==> src/rtl/tt_um_jleugeri_ttt_prog_sequencer.sv <==
// -----------------------------------------------------------------------------
// tt_um_jleugeri_ttt_prog_sequencer
//
// Programming-stream sequencer. It parses a byte stream of packets of the form
//   header (opcode in bits 7:5) | start id | count N | N data bytes
// and turns each data byte into one instruction for one processor core,
// walking the core id upward from the start id. If a packet addresses a core
// that does not exist, the sticky error flag is raised and the rest of the
// packet is swallowed.
//
// Ports
//   clock_fast   in   single clock, rising edge
//   reset        in   synchronous, active-high
//   hold         in   stalls acceptance and issue while high
//   in_data      in   [PROG_WIDTH-1:0] stream byte
//   in_valid     in   in_data valid
//   in_ready     out  byte accepted this cycle (transfer = in_valid & in_ready)
//   instruction  out  [2:0] opcode to the core, 0 = no operation
//   prog_data    out  [PROG_WIDTH-1:0] operand for instruction
//   neuron_id    out  [ID_BITS-1:0] target core for instruction
//   busy         out  high whenever a packet is in progress
//   packet_done  out  one-cycle pulse when a packet completes or is discarded
//   error        out  sticky addressing-fault flag
//
// PROG_WIDTH must be at least 8: the opcode sits in bits 7:5 and the count is
// an 8-bit field.
// -----------------------------------------------------------------------------
module tt_um_jleugeri_ttt_prog_sequencer #(
  parameter int PROG_WIDTH     = 8,
  parameter int NUM_PROCESSORS = 10,
  localparam int ID_BITS       = (NUM_PROCESSORS > 1) ? $clog2(NUM_PROCESSORS) : 1
) (
  input  logic                  clock_fast,
  input  logic                  reset,
  input  logic                  hold,
  input  logic [PROG_WIDTH-1:0] in_data,
  input  logic                  in_valid,
  output logic                  in_ready,
  output logic [2:0]            instruction,
  output logic [PROG_WIDTH-1:0] prog_data,
  output logic [ID_BITS-1:0]    neuron_id,
  output logic                  busy,
  output logic                  packet_done,
  output logic                  error
);

  typedef enum logic [2:0] {
    S_IDLE,
    S_ADDR,
    S_COUNT,
    S_DATA,
    S_DROP
  } state_t;

  // The id register is one bit wider than a stream byte so that incrementing
  // past the top byte value can never wrap back into the valid core range.
  localparam logic [PROG_WIDTH:0] NUM_P = (PROG_WIDTH+1)'(NUM_PROCESSORS);

  state_t                r_state;
  logic [2:0]            r_opcode;
  logic [PROG_WIDTH:0]   r_id;
  logic [7:0]            r_count;
  logic [2:0]            r_instruction;
  logic [PROG_WIDTH-1:0] r_prog_data;
  logic [ID_BITS-1:0]    r_neuron_id;
  logic                  r_packet_done;
  logic                  r_error;

  logic                  w_xfer;
  logic [PROG_WIDTH:0]   w_id_next;
  logic [7:0]            w_count_next;
  logic                  w_id_oob;
  logic                  w_id_next_oob;

  // Reset also masks ready so no byte is considered taken during reset.
  assign in_ready      = ~hold & ~reset;
  assign w_xfer        = in_valid & in_ready;

  assign w_id_next     = r_id + (PROG_WIDTH+1)'(1);
  assign w_id_oob      = (r_id >= NUM_P);
  assign w_id_next_oob = (w_id_next >= NUM_P);

  // Saturating decrement: the count is only nonzero in DATA/DROP, but the
  // guard keeps the field from ever underflowing.
  assign w_count_next  = (r_count != 8'd0) ? (r_count - 8'd1) : 8'd0;

  always_ff @(posedge clock_fast) begin
    if (reset) begin
      r_state       <= S_IDLE;
      r_opcode      <= '0;
      r_id          <= '0;
      r_count       <= '0;
      r_instruction <= '0;
      r_prog_data   <= '0;
      r_neuron_id   <= '0;
      r_packet_done <= 1'b0;
      r_error       <= 1'b0;
    end else begin
      // Issue and done are single-cycle pulses; operand and id keep their
      // last values between issues.
      r_instruction <= '0;
      r_packet_done <= 1'b0;

      if (w_xfer) begin
        unique case (r_state)
          S_IDLE: begin
            // A zero opcode header is a filler byte: consumed, nothing else.
            if (in_data[7:5] != 3'd0) begin
              r_opcode <= in_data[7:5];
              r_state  <= S_ADDR;
            end
          end

          S_ADDR: begin
            r_id    <= {1'b0, in_data};
            r_state <= S_COUNT;
          end

          S_COUNT: begin
            r_count <= in_data[7:0];
            if (in_data[7:0] == 8'd0) begin
              r_packet_done <= 1'b1;
              r_state       <= S_IDLE;
            end else if (w_id_oob) begin
              r_error <= 1'b1;
              r_state <= S_DROP;
            end else begin
              r_state <= S_DATA;
            end
          end

          S_DATA: begin
            r_instruction <= r_opcode;
            r_prog_data   <= in_data;
            r_neuron_id   <= r_id[ID_BITS-1:0];
            r_id          <= w_id_next;
            r_count       <= w_count_next;
            // Finishing the packet takes priority: running off the end of
            // the core range only matters if more bytes are still owed.
            if (w_count_next == 8'd0) begin
              r_packet_done <= 1'b1;
              r_state       <= S_IDLE;
            end else if (w_id_next_oob) begin
              r_error <= 1'b1;
              r_state <= S_DROP;
            end
          end

          S_DROP: begin
            r_count <= w_count_next;
            if (w_count_next == 8'd0) begin
              r_packet_done <= 1'b1;
              r_state       <= S_IDLE;
            end
          end

          default: r_state <= S_IDLE;
        endcase
      end
    end
  end

  assign instruction = r_instruction;
  assign prog_data   = r_prog_data;
  assign neuron_id   = r_neuron_id;
  assign busy        = (r_state != S_IDLE);
  assign packet_done = r_packet_done;
  assign error       = r_error;

endmodule

==> config.mk <==
export PLATFORM = asap7
export DESIGN_NAME = tt_um_jleugeri_ttt_prog_sequencer
export DESIGN_NICKNAME = d
export VERILOG_FILES = /design/src/rtl/tt_um_jleugeri_ttt_prog_sequencer.sv
export SDC_FILE = /design/constraint.sdc
export NUM_CORES = 1
export LEC_CHECK = 0
export BUFFER_PORTS_ARGS = -buffer_cell BUFx2_ASAP7_75t_R
export CAP_MARGIN = 20
export CORE_MARGIN = 0.5
export CORE_UTILIZATION = 40
export CORNER = BC
export DETAILED_ROUTE_END_ITERATION = 8
export GPL_TIMING_DRIVEN = 0
export MAX_ROUTING_LAYER = M5
export PLACE_DENSITY = 0.61
export SETUP_SLACK_MARGIN = 5.0
export SYNTH_ARGS = -nofsm -noshare
export SYNTH_HDL_FRONTEND = slang
export SYNTH_SLANG_ARGS = --single-unit
==> constraint.sdc <==
# times in ps, capacitances in fF
create_clock -name clock_fast -period 490 [get_ports clock_fast]
set_clock_uncertainty 20 [all_clocks]
set_input_delay 24.5 -clock clock_fast [delete_from_list [all_inputs] [get_ports clock_fast]]
set_output_delay 24.5 -clock clock_fast [all_outputs]
set_load 5 [all_outputs]
==> asap7_excerpts/config.mk <==
# Some lines of asap7/config.mk
# A value set with ?= is a default, which the design's own settings replace.
export DONT_USE_CELLS          = *x1p*_ASAP7* *xp*_ASAP7*
export DONT_USE_CELLS          += SDF* ICG*
export MIN_ROUTING_LAYER       ?= M2
export MIN_CLK_ROUTING_LAYER   ?= M4
export MAX_ROUTING_LAYER       ?= M7
==> asap7_excerpts/tech.lef <==
# Some lines of asap7/lef/asap7_tech_1x_201209.lef
LAYER M2
  TYPE ROUTING ;
  DIRECTION HORIZONTAL ;
  WIDTH 0.018 ;
  PITCH 0.045 0.036 ;
END M2
LAYER M3
  TYPE ROUTING ;
  DIRECTION VERTICAL ;
  PITCH 0.036 ;
  WIDTH 0.018 ;
END M3
LAYER M4
  TYPE ROUTING ;
  DIRECTION HORIZONTAL ;
  PITCH 0.048 ;
  WIDTH 0.024 ;
END M4
LAYER M5
  TYPE ROUTING ;
  DIRECTION VERTICAL ;
  PITCH 0.048 ;
  WIDTH 0.024 ;
END M5
LAYER M6
  TYPE ROUTING ;
  DIRECTION HORIZONTAL ;
  PITCH 0.064 ;
  WIDTH 0.032 ;
END M6
LAYER M7
  TYPE ROUTING ;
  DIRECTION VERTICAL ;
  PITCH 0.064 ;
  WIDTH 0.032 ;
  TYPE ROUTING ;
  DIRECTION VERTICAL ;
END M7
# Some lines of asap7/lef/asap7sc7p5t_28_R_1x_220121a.lef
SITE asap7sc7p5t
  CLASS CORE ;
  SIZE 0.054 BY 0.270 ;
END asap7sc7p5t
==> asap7_excerpts/setRC.tcl <==
# Some lines of asap7/setRC.tcl
# Resistance in kohm and capacitance in fF, per um of wire. Final timing uses extracted values instead.
set_layer_rc -layer M2 -resistance 4.62311E-02 -capacitance 1.84542E-01
set_layer_rc -layer M3 -resistance 3.63251E-02 -capacitance 1.53955E-01
set_layer_rc -layer M4 -resistance 2.03083E-02 -capacitance 1.89434E-01
set_layer_rc -layer M5 -resistance 1.93005E-02 -capacitance 1.71593E-01
set_layer_rc -layer M6 -resistance 1.18619E-02 -capacitance 1.76146E-01
set_layer_rc -layer M7 -resistance 1.25311E-02 -capacitance 1.47030E-01
set_wire_rc -signal -resistance 3.23151E-02 -capacitance 1.73323E-01
set_wire_rc -clock -resistance 5.13971E-02 -capacitance 1.44549E-01
==> asap7_excerpts/cells.lib <==
/* An excerpt, not the whole library; the values are those that the flow read. It holds, for a
   selection of cell families, the type with the most total area after synthesis of the first run.
   It also covers part of the worst setup path after layout of the first run. Some of that path's
   arcs have their delay table, in full. Of an arc's conditions, only those that set its delay on
   the path are kept. Units and nominal conditions, the same in each file, are given once. Other
   cells, attributes and tables are omitted. */
/* asap7/lib/NLDM/asap7sc7p5t_AO_RVT_FF_nldm_211120.lib.gz */
library (asap7sc7p5t_AO_RVT_FF_nldm_211120) {
  delay_model : table_lookup;
  capacitive_load_unit (1,ff);
  leakage_power_unit : "1pW";
  time_unit : "1ps";
  voltage_unit : "1V";
  nom_temperature : 0;
  nom_voltage : 0.77;
  operating_conditions (PVT_0P77V_0C) {
    process : 1;
    temperature : 0;
    voltage : 0.77;
  }
  lu_table_template (delay_template_7x7_x1) {
    variable_1 : input_net_transition;
    variable_2 : total_output_net_capacitance;
  }
  cell (AOI221x1_ASAP7_75t_R) {
    area : 0.20412;
    pin (Y) {
      direction : output;
      function : "(!A1 * !B1 * !C) + (!A1 * !B2 * !C) + (!A2 * !B1 * !C) + (!A2 * !B2 * !C)";
      max_capacitance : 46.08;
      timing () {
        related_pin : "B2";
        timing_sense : negative_unate;
        timing_type : combinational;
        when : "(A1 * !A2 * B1 * !C)";
        cell_rise (delay_template_7x7_x1) {
          index_1 ("5, 10, 20, 40, 80, 160, 320");
          index_2 ("0.72, 1.44, 2.88, 5.76, 11.52, 23.04, 46.08");
          values ( \
            "9.91946, 12.6724, 18.1373, 29.0134, 50.7124, 94.0944, 180.863", \
            "11.1408, 13.9264, 19.3774, 30.2737, 51.9856, 95.3481, 182.121", \
            "13.1934, 16.2399, 21.8185, 32.6634, 54.4034, 97.8116, 184.515", \
            "16.0672, 19.7238, 26.0982, 37.548, 59.2754, 102.713, 189.393", \
            "19.9118, 24.6074, 32.3927, 45.8789, 69.0415, 112.424, 198.841", \
            "25.161, 31.0796, 41.1079, 57.8762, 85.389, 131.943, 218.77", \
            "32.4455, 39.9994, 52.6863, 74.0446, 108.615, 163.335, 256.858" \
          );
        }
      }
    }
    pin (A1) {
      direction : input;
      capacitance : 0.975663;
    }
    pin (A2) {
      direction : input;
      capacitance : 0.929709;
    }
    pin (B1) {
      direction : input;
      capacitance : 0.978058;
    }
    pin (B2) {
      direction : input;
      capacitance : 0.937198;
    }
    pin (C) {
      direction : input;
      capacitance : 0.953341;
    }
  }
}
/* asap7/lib/NLDM/asap7sc7p5t_INVBUF_RVT_FF_nldm_220122.lib.gz */
library (asap7sc7p5t_INVBUF_RVT_FF_nldm_211120) {
  lu_table_template (delay_template_7x7_x1) {
    variable_1 : input_net_transition;
    variable_2 : total_output_net_capacitance;
  }
  cell (BUFx6f_ASAP7_75t_R) {
    area : 0.1458;
    pin (Y) {
      direction : output;
      function : "A";
      max_capacitance : 184.32;
      timing () {
        related_pin : "A";
        timing_sense : positive_unate;
        timing_type : combinational;
        cell_fall (delay_template_7x7_x1) {
          index_1 ("5, 10, 20, 40, 80, 160, 320");
          index_2 ("2.88, 5.76, 11.52, 23.04, 46.08, 92.16, 184.32");
          values ( \
            "11.6621, 13.293, 16.0337, 20.8956, 30.1405, 48.369, 84.7359", \
            "13.3651, 14.9841, 17.745, 22.5971, 31.841, 50.0699, 86.4332", \
            "16.4406, 18.0847, 20.795, 25.6444, 34.9128, 53.1437, 89.5148", \
            "20.8547, 22.59, 25.426, 30.38, 39.6808, 57.9089, 94.2168", \
            "27.0463, 28.9333, 31.9833, 37.1106, 46.4456, 64.7215, 101.006", \
            "35.7222, 37.8226, 41.1084, 46.4533, 55.8543, 74.0139, 110.301", \
            "48.2373, 50.5824, 54.2681, 60.1279, 69.7688, 87.9994, 124.265" \
          );
        }
      }
    }
    pin (A) {
      direction : input;
      capacitance : 1.33316;
    }
  }
  cell (INVx1_ASAP7_75t_R) {
    area : 0.04374;
    leakage_power () {
      value : 32.6162;
    }
    pin (Y) {
      direction : output;
      function : "!A";
      max_capacitance : 46.08;
    }
    pin (A) {
      direction : input;
      capacitance : 0.683716;
    }
  }
}
/* asap7/lib/NLDM/asap7sc7p5t_OA_RVT_FF_nldm_211120.lib.gz */
library (asap7sc7p5t_OA_RVT_FF_nldm_211120) {
  cell (OA211x2_ASAP7_75t_R) {
    area : 0.11664;
    leakage_power () {
      value : 109.87;
    }
    pin (Y) {
      direction : output;
      function : "(A1 * B * C) + (A2 * B * C)";
      max_capacitance : 92.16;
    }
    pin (A1) {
      direction : input;
      capacitance : 0.541166;
    }
    pin (A2) {
      direction : input;
      capacitance : 0.570419;
    }
    pin (B) {
      direction : input;
      capacitance : 0.437017;
    }
    pin (C) {
      direction : input;
      capacitance : 0.447261;
    }
  }
}
/* asap7/lib/NLDM/asap7sc7p5t_SIMPLE_RVT_FF_nldm_211120.lib.gz */
library (asap7sc7p5t_SIMPLE_RVT_FF_nldm_250407) {
  cell (AND3x1_ASAP7_75t_R) {
    area : 0.08748;
    cell_leakage_power : 64.4823;
    leakage_power () {
      value : 64.4823;
    }
    pin (Y) {
      direction : output;
      function : "(A * B * C)";
      max_capacitance : 46.08;
    }
    pin (A) {
      direction : input;
      capacitance : 0.653322;
    }
    pin (B) {
      direction : input;
      capacitance : 0.612447;
    }
    pin (C) {
      direction : input;
      capacitance : 0.645417;
    }
  }
  cell (OR3x1_ASAP7_75t_R) {
    area : 0.08748;
    cell_leakage_power : 72.8067;
    leakage_power () {
      value : 72.8067;
    }
    pin (Y) {
      direction : output;
      function : "(A) + (B) + (C)";
      max_capacitance : 46.08;
    }
    pin (A) {
      direction : input;
      capacitance : 0.653695;
    }
    pin (B) {
      direction : input;
      capacitance : 0.613187;
    }
    pin (C) {
      direction : input;
      capacitance : 0.646268;
    }
  }
}
/* asap7/lib/NLDM/asap7sc7p5t_SEQ_RVT_FF_nldm_220123.lib */
library (asap7sc7p5t_SEQ_RVT_FF_nldm_220123) {
  cell (DFFHQNx1_ASAP7_75t_R) {
    area : 0.2916;
    leakage_power () {
      value : 150.698;
    }
    pin (QN) {
      direction : output;
      function : "IQN";
      max_capacitance : 46.08;
    }
    pin (CLK) {
      direction : input;
      capacitance : 0.52201;
    }
    pin (D) {
      direction : input;
      capacitance : 0.62135;
    }
    ff (IQN,IQNN) {
      clocked_on : "CLK";
      next_state : "!D";
    }
  }
}
### Word-level counts from Yosys, hierarchy flattened

Cells that the tools add are included.

* input port bits: 12
* output and inout bits: 19
* flip-flop bits (word level): 40

* order comparisons: 2
* bitwise gates (word level): 6
* add/sub/neg operators: 2
* reduce and logical (&&, ||, !) cells: 18
* muxes and demuxes: 18
* equality and inequality tests: 11

Operator list (number)
* 9-bit by 4-bit >= comparator with 1-bit output (second input constant): 2
* 3-bit two-way mux: 6
* 9-bit case mux with 2 select lines: 1
* 8-bit zero test: 2
* 8-bit case mux with 2 select lines: 1
* 3-bit case mux with 5 select lines: 1
* 2-bit inequality test (second input constant): 6
* 9-bit by 1-bit adder with 9-bit output (second input constant): 1
* 8-bit two-way mux: 1
* 8-bit nonzero test: 1
* 8-bit by 1-bit subtractor with 8-bit output (second input constant): 1
* 3-bit by 2-bit == test with 1-bit output (second input constant): 2
* 1-bit two-way mux: 6
* 2-bit AND reduction: 3
* 6-bit AND reduction: 1
* 2-bit nonzero test: 3
* 3-bit nonzero test: 2
* 1-bit inverter: 4
* 1-bit case mux with 2 select lines: 2
* 4-bit AND reduction: 1
* 2-bit OR reduction: 2
* 3-bit by 1-bit == test with 1-bit output (second input constant): 1
* 3-bit == test (second input constant): 1
* 3-bit zero test: 1
* 4 further kinds: 5

### Depth between registers and ports, before layout

Gate-level depths: netlist of the first run.

* depth after elaboration: 5
* gate-level depth with buffers: 8
* gate-level depth less buffers: 6

### Worst setup path before layout of the first run

No wires, ideal clock.

* path kind: register -> register
* start point: register r_id[3]
* end point: register r_error (netlist: error)
* stages on the path, launching flop included: 9
* period minus slack after synthesis: 227.2 ps
* arrival time: 194.2 ps
* path slack: 262.8 ps
* setup time: 13.0 ps
* path through: DFFHQNx1 -> BUFx6f -> OR5x1 -> BUFx3 -> OR5x1 -> AOI22x1 -> AOI21x1 -> OAI21x1 -> AOI211x1

* longest elaborated chain between the ends: 4

Ends and longest elaborated chain
* start: declaration: RTL line 61 `logic [PROG_WIDTH:0] r_id;`
* start signal: assignment: RTL line 115 `r_id <= {1'b0, in_data};`
* start signal: assignment: RTL line 136 `r_id <= w_id_next;`
* 9-bit by 1-bit adder with 9-bit output: RTL line 79 `assign w_id_next = r_id + (PROG_WIDTH+1)'(1);`
* 9-bit by 4-bit >= comparator with 1-bit output: RTL line 81 `assign w_id_next_oob = (w_id_next >= NUM_P);`
* 2-bit inequality test (no line)
* 6-bit AND reduction (no line) (*)
* end signal: assignment: RTL line 97 `r_error <= 1'b0;`
* end signal: assignment: RTL line 125 `r_error <= 1'b1;`
* end signal: assignment: RTL line 144 `r_error <= 1'b1;`
* end: declaration: RTL line 67 `logic r_error;`

Every way passes the cells marked *; elsewhere a longest branch is shown, timed or not.
A chain may end at the register's enable or synchronous reset.

### Worst setup path after layout of the first run

* start point: register r_id[3]
* end point: register r_state[0]

* longest elaborated chain between the ends: 4

Ends and longest elaborated chain
* 9-bit by 1-bit adder with 9-bit output / 9-bit by 4-bit >= comparator with 1-bit output (equally long branches): RTL line 79, 80
* 9-bit by 4-bit >= comparator with 1-bit output / 3-bit two-way mux (equally long branches): RTL line 81, 124
* 3-bit inequality test (no line) / 3-bit two-way mux (equally long branches)
* 4-bit AND reduction (no line) / 3-bit case mux with 5 select lines (equally long branches)
* end signal: assignment: RTL line 89 `r_state <= S_IDLE;`
* end signal: assignment: RTL line 110 `r_state <= S_ADDR;`
* end signal: assignment: RTL line 116 `r_state <= S_COUNT;`
* end: declaration: RTL line 59 `state_t r_state;`

Several ways; a longest one is shown, not always the timed one.

### Use of the excerpt's cells after synthesis of the first run

Instances and area
* DFFHQNx1: number 40, area 11.664 sq um
* OA211x2: number 22, area 2.566 sq um
* INVx1: number 35, area 1.531 sq um
* AND3x1: number 16, area 1.400 sq um
* OR3x1: number 16, area 1.400 sq um
* BUFx6f: number 4, area 0.583 sq um
* AOI221x1: number 2, area 0.408 sq um
* other types (30): number 124, area 13.035 sq um
* total: number 259, area 32.586 sq um

### Slew, load and delay along the final worst setup path of the first run

With extracted wires. A load is pins plus wire; the timer also models wire resistance, so a delay can differ from the table's value at that load.

* path kind: register -> register
* launch clock arrival: 40.2 ps

Arcs
* DFFHQNx1: pins CLK -> QN, transitions rise -> fall, input wire delay 0.0 ps, input transition 31.4 ps, fanout 1, load 1.40 fF, arc delay 42.0 ps, output arrival 82.2 ps
* BUFx6f: pins A -> Y, transitions fall -> fall, input wire delay 0.1 ps, input transition 17.1 ps, fanout 7, load 7.06 fF, arc delay 17.5 ps, output arrival 99.8 ps
* OR5x1: pins E -> Y, transitions fall -> fall, input wire delay 0.5 ps, input transition 10.1 ps, fanout 1, load 0.71 fF, arc delay 32.3 ps, output arrival 132.6 ps
* BUFx3: pins A -> Y, transitions fall -> fall, input wire delay 0.0 ps, input transition 11.5 ps, fanout 7, load 6.71 fF, arc delay 18.9 ps, output arrival 151.5 ps
* OR5x1: pins E -> Y, transitions fall -> fall, input wire delay 0.8 ps, input transition 15.4 ps, fanout 1, load 1.44 fF, arc delay 36.2 ps, output arrival 188.6 ps
* AOI22x1: pins A2 -> Y, transitions fall -> rise, input wire delay 0.1 ps, input transition 15.6 ps, fanout 1, load 1.60 fF, arc delay 13.7 ps, output arrival 202.4 ps
* AOI21x1: pins A2 -> Y, transitions rise -> fall, input wire delay 0.3 ps, input transition 17.9 ps, fanout 2, load 1.91 fF, arc delay 10.7 ps, output arrival 213.4 ps
* OR2x2: pins B -> Y, transitions fall -> fall, input wire delay 0.1 ps, input transition 16.0 ps, fanout 2, load 2.07 fF, arc delay 20.6 ps, output arrival 234.1 ps
* AOI221x1: pins B2 -> Y, transitions fall -> rise, input wire delay 0.1 ps, input transition 9.8 ps, fanout 1, load 0.76 fF, arc delay 11.2 ps, output arrival 245.4 ps

* arrival time: 245.5 ps
* data required time: 498.4 ps
* path slack: 252.9 ps

==> results.py, run 1 <==
metrics = {
    "critical_path": {
        "crit_slowest_cell": "DFFHQNx1",
        "cp-start-kind": "register",
        "critPathMostFrequentCell": "OR5x1",
        "end_kind": "register",
        "crit_chain": "BUFx6f -> OR5x1 -> BUFx3 -> OR5x1 -> AOI22x1 -> AOI21x1 -> OR2x2 -> AOI221x1",
        "rr_endpoint": "r_state[0]",
        "reg2reg_slack_ps": 253,
        "reg2reg_from": "r_id[3]",
        "path_class": "reg2reg",
        "path_max_fanout": 7,
        "crit_required_ps": 498,
        "crit_arrival_ps": 245,
        "ff2ff_path_depth": 8,
        "slowest_delay_ps": 42,
    },
    "route": {
        "avgRoutedWirePerCell_um": 1.75,
        "drc": 0,
        "wl_um": 652,
        "drtIter0Drc": 56,
        "route.vias.total": 2477,
        "firstDrtPassIters": 4,
        "vias_per_cell": 6.66,
        "ant_nets": 0,
    },
    "placement": {
        "place_ws_ps": 254,
        "portBuffers": 30,
        "gp_congestion": 0.555,
        "dp_hpwl_um": 471,
        "place_area_sq_um": 36.7,
    },
    "synthesis": {
        "yosys.area.top_type": "DFFHQNx1",
        "yosysWarnings": 1,
        "syn_inst": 259,
        "synth.net_count": 271,
        "ys_seq_area_share_pct": 35.8,
        "async_reset_ff_share_pct": 0,
        "synth_top_cells_by_area": "DFFHQNx1, OA211x2, INVx1",
        "netlist_area_sq_um": 32.6,
        "ys_seq_elements": 40,
        "syn_avg_cell_area_sq_um": 0.126,
        "synth_flop_cell": "DFFHQNx1",
        "yosysTopAreaCellShare_pct": 35.8,
        "yosys.cell_types.count": 37,
    },
    "clocking": {
        "cts_root_buf": "BUFx2",
        "cts_inserted_buffers": 5,
        "clkSlewWorstSetupHoldPaths_ps": 31,
        "cts.sinks": 40,
        "cts-htree-levels": 2,
        "clock_latency_ps": 40,
        "cts_resized": 0,
        "cts_tree": "built",
        "cts.path.max_buffers": 2,
    },
    "sta": {
        "hold_viol": 0,
        "min_period_ps": 237,
        "drv_slew": 0,
        "max_freq_mhz": 4220,
        "rsz0062_at_grt": "no",
        "relSlewSlack_pct": 82.9,
        "setup_viol": 0,
        "worst_slack_ps": 253,
        "finalSetupTns_ps": 0,
        "tightestPinTransition_ps": 54.8,
        "fin_crit_sh_pct": 48.4,
    },
    "cells_and_area": {
        "area_growth_pct": 17.5,
        "final_common_cell": "BUFx2",
        "final_cell_area_sq_um": 38.3,
        "nNetsFinal": 317,
        "layout_common_cells": "BUFx2, DFFHQNx1, INVx1",
        "diodes": 0,
        "drive_gt1_share_pct": 40.8,
    },
    "status": {
        "status": "completed",
    },
    "floorplanning": {
        "ios": 31,
        "core_area_sq_um": 79.9,
        "start_util_pct": 40.8,
        "die_area_sq_um": 101,
        "die_h_um": 10.0,
        "die_x_um": 10.0,
        "fp-row-count": 33,
    },
    "hold_path": {
        "whs_path_depth": 4,
        "hp-class": "in2reg",
        "hold_end": "r_id[8]",
        "holdCritStartpoint": "reset",
    },
    "global_routing": {
        "grt.total_usage_pct": 11.0,
        "grt_pass1_wl_um": 1080,
        "use_m4_pct": 2.09,
        "first_global_vias": 2315,
        "grtUsagem3_pct": 16.7,
        "busiest_layer": "M2",
        "grtUsagem2_pct": 20.4,
        "grt_max_degree": 14,
        "grt.overflow.total": 0,
    },
    "flow_run": {
        "max_cap_violations": 0,
    },
    "power_and_ir_drop": {
        "power_density_nw_per_um2": 6390,
        "ir_drop_mv": 1.54,
        "leakage_uw": 0.0261,
    },
}
==> where the power goes <==
group / internal (uW) / switching [uW] / total, uW
Sequential: 124 / 1.04 / 125
Clock: 43.4 / 44.3 / 87.7
Combinational: 13.3 / 18.1 / 31.4
Total: 181 / 63.5 / 245
==> worst max-delay path, delay by kind of cell, from the launching register on <==
family | cells | cell delay, ps
AOI/OAI and AO/OA | 3 | 36
buffers and inverters | 2 | 36
DFF | 1 | 42
and+or+nand+nor | 3 | 89
==> synth_stat cells (all sizes together) (3+ instances only) <==
master / instances
AND2: 14
AND3: 16
AND4: 4
AO21: 9
AO221: 5
AO32: 6
AOI21: 5
AOI211: 3
BUF: 19
DFFHQN: 40
INV: 36
NAND2: 7
NOR2: 11
OA21: 12
OA211: 22
OAI21: 10
OR2: 3
OR3: 18
OR4: 3
OR5: 3
XNOR2: 3
==> metrics by stage <==
| stage | utilization [%] | hold WS, ps | cells | power (uW) |
|---|---|---|---|---|
| after floorplan | - | 15.6 | 259 | 153 |
| after global placement | 45.9 | 18.6 | 355 | 160 |
| after detailed placement | 45.9 | 19.1 | 355 | 160 |
| after CTS | 47.9 | 0.148 | 372 | 246 |
| after global routing | 47.9 | 0.477 | 372 | 251 |
| final | 47.9 | 0.660 | 372 | 245 |
==> sequential cells by signal, summed over array words and instances, names as in the netlist, 3 cells and up <==
signal / flops
r_count: 8
prog_data: 8
r_id: 9
r_opcode: 3
neuron_id: 4
instruction: 3
r_state: 3
==> worst max-delay path by stage <==
| stage | from | to |
|---|---|---|
| floorplan | r_id[3] | error |
| global placement | r_id[3] | error |
| detailed placement | r_id[3] | error |
| CTS | r_id[3] | r_state[0] |
| global route | r_id[3] | r_state[1] |
| finish | r_id[3] | r_state[0] |
==> timing repair <==
| item | 4_1_cts | 5_1_grt |
|---|---|---|
| hold endpoints to repair | 16 | 0 |
| hold buffers | 9 | 0 |
| setup buffers | 0 | 0 |
==> per-layer routing <==
layer | vias to the layer above | share of wire (%) | wire, um
M1 | 1007 | - | -
M5 | 0 | 2.9 | 19
M6 | 0 | 0 | 0
M4 | 31 | 6.3 | 41
M7 | - | 0 | 0
M2 | 1339 | 43 | 278
M3 | 100 | 48 | 312
==> cell type report <==
cell class	count	area, sq um
fill	434	41.6
multi-input combinational	164	17.5
sequential	40	11.7
timing repair buffer	39	2.84
tap	66	1.92
buffer	19	1.78
inverter	36	1.60
clock buffer	7	0.831
clock inverter	1	0.102
==> cells by family after synthesis <==
kind of cell | Yosys count | share of synthesized area [%]
xor+xnor | 4 | 2.01
compound gates | 79 | 28.9
flops | 40 | 35.8
simple gates | 81 | 23.0
buf+inv | 55 | 10.4
(Power assumes the default switching activity.)
==> inputs of run 2 (changes only) <==
--- a/config.mk
+++ b/config.mk
@@ -5,6 +5,7 @@
 export SDC_FILE = /design/constraint.sdc
 export NUM_CORES = 1
 export LEC_CHECK = 0
+export ABC_AREA = 1
 export BUFFER_PORTS_ARGS = -buffer_cell BUFx2_ASAP7_75t_R
 export CAP_MARGIN = 20
 export CORE_MARGIN = 0.5
==> constraint.sdc (replaced) <==
# times in ps, capacitances in fF
create_clock -name clock_fast -period 220 [get_ports clock_fast]
set_clock_uncertainty 20 [all_clocks]
set_input_delay 11 -clock clock_fast [delete_from_list [all_inputs] [get_ports clock_fast]]
set_output_delay 11 -clock clock_fast [all_outputs]
set_load 5 [all_outputs]
==> run 2 against run 1 <==
Net effect:
- critical path depth up 3
- fmax up 1.0%
- combinational power rose to 3.4 times the previous value
- the flow now finishes with violations (negative setup slack)
- cell count up 29%
==> results.py, run 2 <==
metrics = {
    "status": {
        "status": "finished, violations left",
        "violations": "negative setup slack",
    },
    "global_routing": {
        "grt_pass1_wl_um": 1300,
        "grt.total_usage_pct": 11.8,
        "grt.overflow.total": 0,
        "grt_max_degree": 15,
        "first_global_vias": 2840,
    },
    "synthesis": {
        "ys_seq_elements": 40,
        "synth_most_common_cell": "INVx1",
        "synth_commonest_cells": "INVx1, DFFHQNx1, OA21x2, NAND2x1",
        "yosysTopAreaCellShare_pct": 31.2,
        "syn_avg_cell_area_sq_um": 0.119,
        "syn_inst": 314,
        "synth_flop_cell": "DFFHQNx1",
        "ys_seq_area_share_pct": 31.2,
        "synth_top_cells_by_area": "DFFHQNx1, OA21x2, NAND2x1",
        "yosysWarnings": 1,
        "async_reset_ff_share_pct": 0,
        "yosys.cell_types.count": 31,
        "synth.net_count": 326,
        "netlist_area_sq_um": 37.4,
        "yosys.area.top_type": "DFFHQNx1",
    },
    "critical_path": {
        "path_class": "reg2reg",
        "crit_required_ps": 233,
        "crit_arrival_ps": 248,
        "path_max_fanout": 3,
        "worstPathBufferInverterCount": 1,
        "crit_chain": "BUFx6f -> NAND2x2 -> NOR2x2 -> NAND2x1 -> NOR2x1 -> NOR2x1 -> NAND3x1 -> OAI21x1 -> NOR2x2 -> OA21x2 -> NOR2x2",
        "cp-start-kind": "register",
        "crit_family": "simple AND/OR/NAND/NOR gates",
        "crit_slowest_cell": "DFFHQNx1",
        "end_kind": "register",
        "critPathMostFrequentCell": "NOR2x2",
        "slowest_delay_ps": 42,
    },
    "sta": {
        "worst_slack_ps": -14.7,
        "relSlewSlack_pct": 86.1,
        "setup_viol": 4,
        "tightestPinTransition_ps": 44.4,
        "min_period_ps": 235,
        "hold_viol": 0,
        "drv_slew": 0,
        "max_freq_mhz": 4260,
        "fin_crit_sh_pct": 107,
        "hold_slack_ps": 0.847,
        "rsz0062_at_grt": "yes",
    },
    "clocking": {
        "cts_root_buf": "BUFx2",
        "cts.path.max_buffers": 2,
        "clock_latency_ps": 43,
        "clkSlewWorstSetupHoldPaths_ps": 35,
        "cts-htree-levels": 2,
        "cts_tree": "built",
        "cts.sinks": 40,
        "cts_inserted_buffers": 5,
    },
    "placement": {
        "portBuffers": 30,
        "gp_congestion": 0.550,
        "place_ws_ps": -31.8,
        "dpl.cell_count": 414,
        "dp_hpwl_um": 557,
    },
    "cells_and_area": {
        "layout_common_cells": "BUFx2, INVx1, OA21x2",
        "fin_util_pct": 52.7,
        "multi_input_area_sq_um": 23.1,
        "fill_cells": 494,
        "largest_register": "r_id",
        "area_growth_pct": 28.0,
        "finalNonFillerCells": 479,
        "regArea_sq_um": 11.7,
        "largest_reg_flops": 9,
        "diodes": 0,
        "drive_gt1_share_pct": 47.2,
        "nNetsFinal": 420,
        "final_common_cell": "BUFx2",
    },
    "route": {
        "top_layer_used": "M5",
        "m3_length_um": 405,
        "vias_per_cell": 6.08,
        "drtIter0Drc": 34,
        "dr_wl_m4_um": 49,
        "wl_um": 805,
        "ant_nets": 0,
        "route.vias.total": 2912,
        "firstDrtPassIters": 3,
        "avgRoutedWirePerCell_um": 1.68,
        "wl_m2_um": 335,
        "drc": 0,
    },
    "floorplanning": {
        "die_area_sq_um": 114,
        "die_x_um": 10.7,
        "start_util_pct": 41.2,
        "ios": 31,
        "die_h_um": 10.7,
        "fp-row-count": 35,
        "core_area_sq_um": 90.8,
    },
    "flow_run": {
        "max_cap_violations": 0,
    },
    "power_and_ir_drop": {
        "power_density_nw_per_um2": 11200,
        "ir_drop_mv": 3.77,
        "leakage_uw": 0.0342,
    },
    "hold_path": {
        "hp-class": "in2reg",
    },
}
## run 2: changes by cell type in the layout (fill, tap and decap cells not counted), moves of 12 or more
cell	before	now
OA211x2	22	6
BUFx3	1	23
OR3x1	16	0
BUFx2	56	74
AO21x1	9	21
OA21x2	12	39
INVx1	35	51
NAND2x1	7	26
AOI21x1	5	18
## run 2: path summary, 6_finish.rpt
path / startpoint / end / slack [ps] / cells after the start
worst min register to register: error / error / 18 / 1
worst max-delay path: r_count[0] / r_state[2] / -15 / 11
worst min-delay path: in_data[3] / prog_data[3] / 0.8 / 5
worst max register to register: r_count[0] / r_state[2] / -15 / 11
## run 2: cell type report
class,count,share of cell area (%)
well taps,70,4.26
flip-flops and latches,40,24.5
multi-input cells,207,48.2
plain buffers,10,1.92
clock inverters,3,0.578
repair buffers,87,14.3
clock buffers,5,0.761
inverters,57,5.51
## run 2: routing by layer
layer	global-route usage [%]	up-vias
M3	19.2	105
M5	1.87	0
M7	-	-
M6	-	0
M2	21.1	1574
M1	-	1215
M4	1.77	18
## run 2: tightest hold or removal path: cells and delay by family
kind            cells  cell delay [ps]
buf+inv             3               40
compound gates      2               27
## run 2: through the flow
stage | power, uW | TNS, ps | instance area (sq um)
2_1_floorplan | 360 | -89.9 | 37.5
3_3_place_gp | 376 | -262 | 41.7
3_5_place_dp | 376 | -267 | 41.7
4_1_cts | 538 | -63.5 | 47.1
5_1_grt | 551 | -82.0 | 47.9
6_report | 537 | -46.7 | 47.9
## run 2: what timing repair did
item / in CTS / in global routing
resized for setup: 18 / 10
setup buffers: 18 / 5
hold endpoints to repair: 32 / 0
hold buffers: 34 / 0
setup endpoints to repair: 29 / 19
pin swaps: 16 / 5
## run 2: cells by family after synthesis
logic type | Yosys count | synth area share, %
AOI/OAI and AO/OA | 109 | 31.6
xor gates and xnor gates | 9 | 3.90
buffers and inverters | 67 | 9.00
DFF | 40 | 31.2
and+or+nand+nor | 89 | 24.4
## run 2: where the power goes
group	internal [uW]	switching, uW	total (uW)
clock network	42.1	108	150
registers	278	3.02	281
logic	46.7	59.4	106
==> inputs of run 3 (changes only) <==
--- a/config.mk
+++ b/config.mk
@@ -6,15 +6,15 @@
 export NUM_CORES = 1
 export LEC_CHECK = 0
 export ABC_AREA = 1
-export BUFFER_PORTS_ARGS = -buffer_cell BUFx2_ASAP7_75t_R
 export CAP_MARGIN = 20
 export CORE_MARGIN = 0.5
 export CORE_UTILIZATION = 40
 export CORNER = BC
 export DETAILED_ROUTE_END_ITERATION = 8
+export DONT_BUFFER_PORTS = 1
 export GPL_TIMING_DRIVEN = 0
 export MAX_ROUTING_LAYER = M5
-export PLACE_DENSITY = 0.61
+export PLACE_DENSITY = 0.58
 export SETUP_SLACK_MARGIN = 5.0
 export SYNTH_ARGS = -nofsm -noshare
 export SYNTH_HDL_FRONTEND = slang
==> run 3 against run 2 <==
Net effect:
- the run still ends with negative setup slack unresolved
- critical path depth is 2 lower
- fmax is 0.40% higher
- first-iteration DRC count is 21% higher
- die area stayed put
- non-clock buffer count is 14 lower
- sequential share of layout area is 0.37 points higher
- count of clock-buffer cells in the layout is 1 higher
- combinational power hardly changed
- core utilization is 0.66 points lower
- flip-flop and latch count stayed put
- critical path type unchanged
- critical endpoint is now error
- largest cell class unchanged
- highest routed layer unchanged
==> results.py, run 3 (synthesis gave the netlist of run 2 again) <==
metrics = {
    "power_and_ir_drop": {
        "leakage_uw": 0.0334,
        "ir_drop_mv": 3.77,
        "power_density_nw_per_um2": 12600,
    },
    "clocking": {
        "cts.sinks": 40,
        "cts_inserted_buffers": 5,
        "clock_latency_ps": 42,
        "cts_tree": "built",
        "clkSlewWorstSetupHoldPaths_ps": 32,
        "cts_root_buf": "BUFx2",
        "cts-htree-levels": 2,
        "cts.path.max_buffers": 2,
    },
    "floorplanning": {
        "die_area_sq_um": 114,
        "ios": 31,
        "die_h_um": 10.7,
        "fp-row-count": 35,
        "core_area_sq_um": 90.8,
        "die_x_um": 10.7,
        "start_util_pct": 41.2,
    },
    "critical_path": {
        "end_kind": "register",
        "path_class": "reg2reg",
        "cp-start-kind": "register",
        "crit_arrival_ps": 245,
        "path_max_fanout": 8,
        "crit_required_ps": 231,
    },
    "cells_and_area": {
        "final_cell_area_sq_um": 47.3,
        "area_growth_pct": 26.4,
        "fill_cells": 473,
        "final_common_cell": "BUFx2",
        "largest_register": "r_id",
        "diodes": 0,
        "nNetsFinal": 406,
        "largest_reg_flops": 9,
        "drive_gt1_share_pct": 46.6,
        "layout_common_cells": "BUFx2, INVx1, OA21x2",
    },
    "placement": {
        "portBuffers": 0,
        "dp_hpwl_um": 554,
        "place_ws_ps": -33.3,
        "place_area_sq_um": 39.5,
        "gp_congestion": 0.561,
    },
    "sta": {
        "tightestPinTransition_ps": 44.3,
        "drv_slew": 0,
        "max_freq_mhz": 4280,
        "min_period_ps": 234,
        "hold_viol": 0,
        "worst_slack_ps": -13.8,
        "relSlewSlack_pct": 86.2,
        "setup_viol": 4,
        "fin_crit_sh_pct": 106,
        "rsz0062_at_grt": "yes",
    },
    "global_routing": {
        "first_global_vias": 2753,
        "grt.total_usage_pct": 11.9,
        "grt_max_degree": 15,
        "grt_pass1_wl_um": 1300,
        "grt.overflow.total": 0,
    },
    "route": {
        "wl_um": 802,
        "firstDrtPassIters": 3,
        "avgRoutedWirePerCell_um": 1.72,
        "wl_m2_um": 325,
        "m3_length_um": 404,
        "route.vias.total": 2897,
        "ant_nets": 0,
        "vias_per_cell": 6.23,
        "drc": 0,
        "dr_wl_m4_um": 59,
        "drtIter0Drc": 41,
    },
    "hold_path": {
        "hp-class": "in2reg",
    },
    "status": {
        "status": "finished, violations left",
        "violations": "negative setup slack",
    },
    "flow_run": {
        "max_cap_violations": 0,
    },
}
==> run 3: cell count changes in the layout (fill, tap and decap cells not counted), moves of 2 or more <==
| cell | delta |
|---|---|
| DFFHQNx1 | -2 |
| INVx5 | -2 |
| INVx2 | +3 |
| INVx1 | -2 |
| BUFx2 | -13 |
| DFFHQNx2 | +2 |
==> run 3: repair_timing <==
item / 4_1_cts / 5_1_grt
hold buffers: 50 / 1
gates resized for setup: 18 / 12
endpoints found under the setup margin: 30 / 27
pin swaps: 10 / 8
hold endpoints to repair: 39 / 3
setup buffers: 18 / 4
==> run 3: routing by layer <==
layer | up-vias | share of wire, % | GRT usage, %
M7 | - | 0 | -
M6 | 0 | 0 | -
M5 | 0 | 1.6 | 1.80
M4 | 18 | 7.4 | 2.02
M3 | 110 | 50 | 19.2
M2 | 1585 | 41 | 21.0
M1 | 1184 | - | -
==> run 3: path summary, 6_finish.rpt <==
kind              start       to  slack (ps)  cells after the start
max          r_count[3]    error         -14                      9
max reg2reg  r_count[3]    error         -14                      9
min                hold  r_id[5]           1                      4
min reg2reg       error    error          18                      1
==> run 3: report_power, final <==
group | switching (uW) | total, uW | internal (uW)
logic | 60.0 | 109 | 48.9
registers | 3.19 | 281 | 278
clock network | 108 | 207 | 98.9
==> run 3: critical path: stages, from the launching register on <==
cell      delay [ps]
DFFHQNx2          56
NAND2x2           16
NOR2x2            13
NAND3x2           25
OAI21x1           18
NAND3x1           20
OAI21x1           19
NAND2x1           14
NAND2x1           10
AOI21x1            9
==> run 3: cell type report <==
type	instances	area, sq um	area share, %
inverters	57	2.64	5.58
plain buffers	10	0.948	2.00
flip-flops and latches	40	11.8	24.9
repair buffers	73	5.76	12.2
clock buffers	6	0.802	1.70
well taps	70	2.04	4.32
clock inverters	2	0.190	0.401
multi-input cells	207	23.2	49.0
==> run 3: stage by stage <==
stage	util [%]	TNS, ps	std cells	total power (uW)	hold slack, ps
floorplan	-	-89.9	314	360	-4.17
global placement	43.5	-270	384	367	-3.43
detailed placement	43.5	-274	384	367	-3.24
CTS	51.1	-61.6	460	598	0.355
global route	52.1	-78.1	465	611	0.0974
finish	52.1	-50.8	465	597	1.10
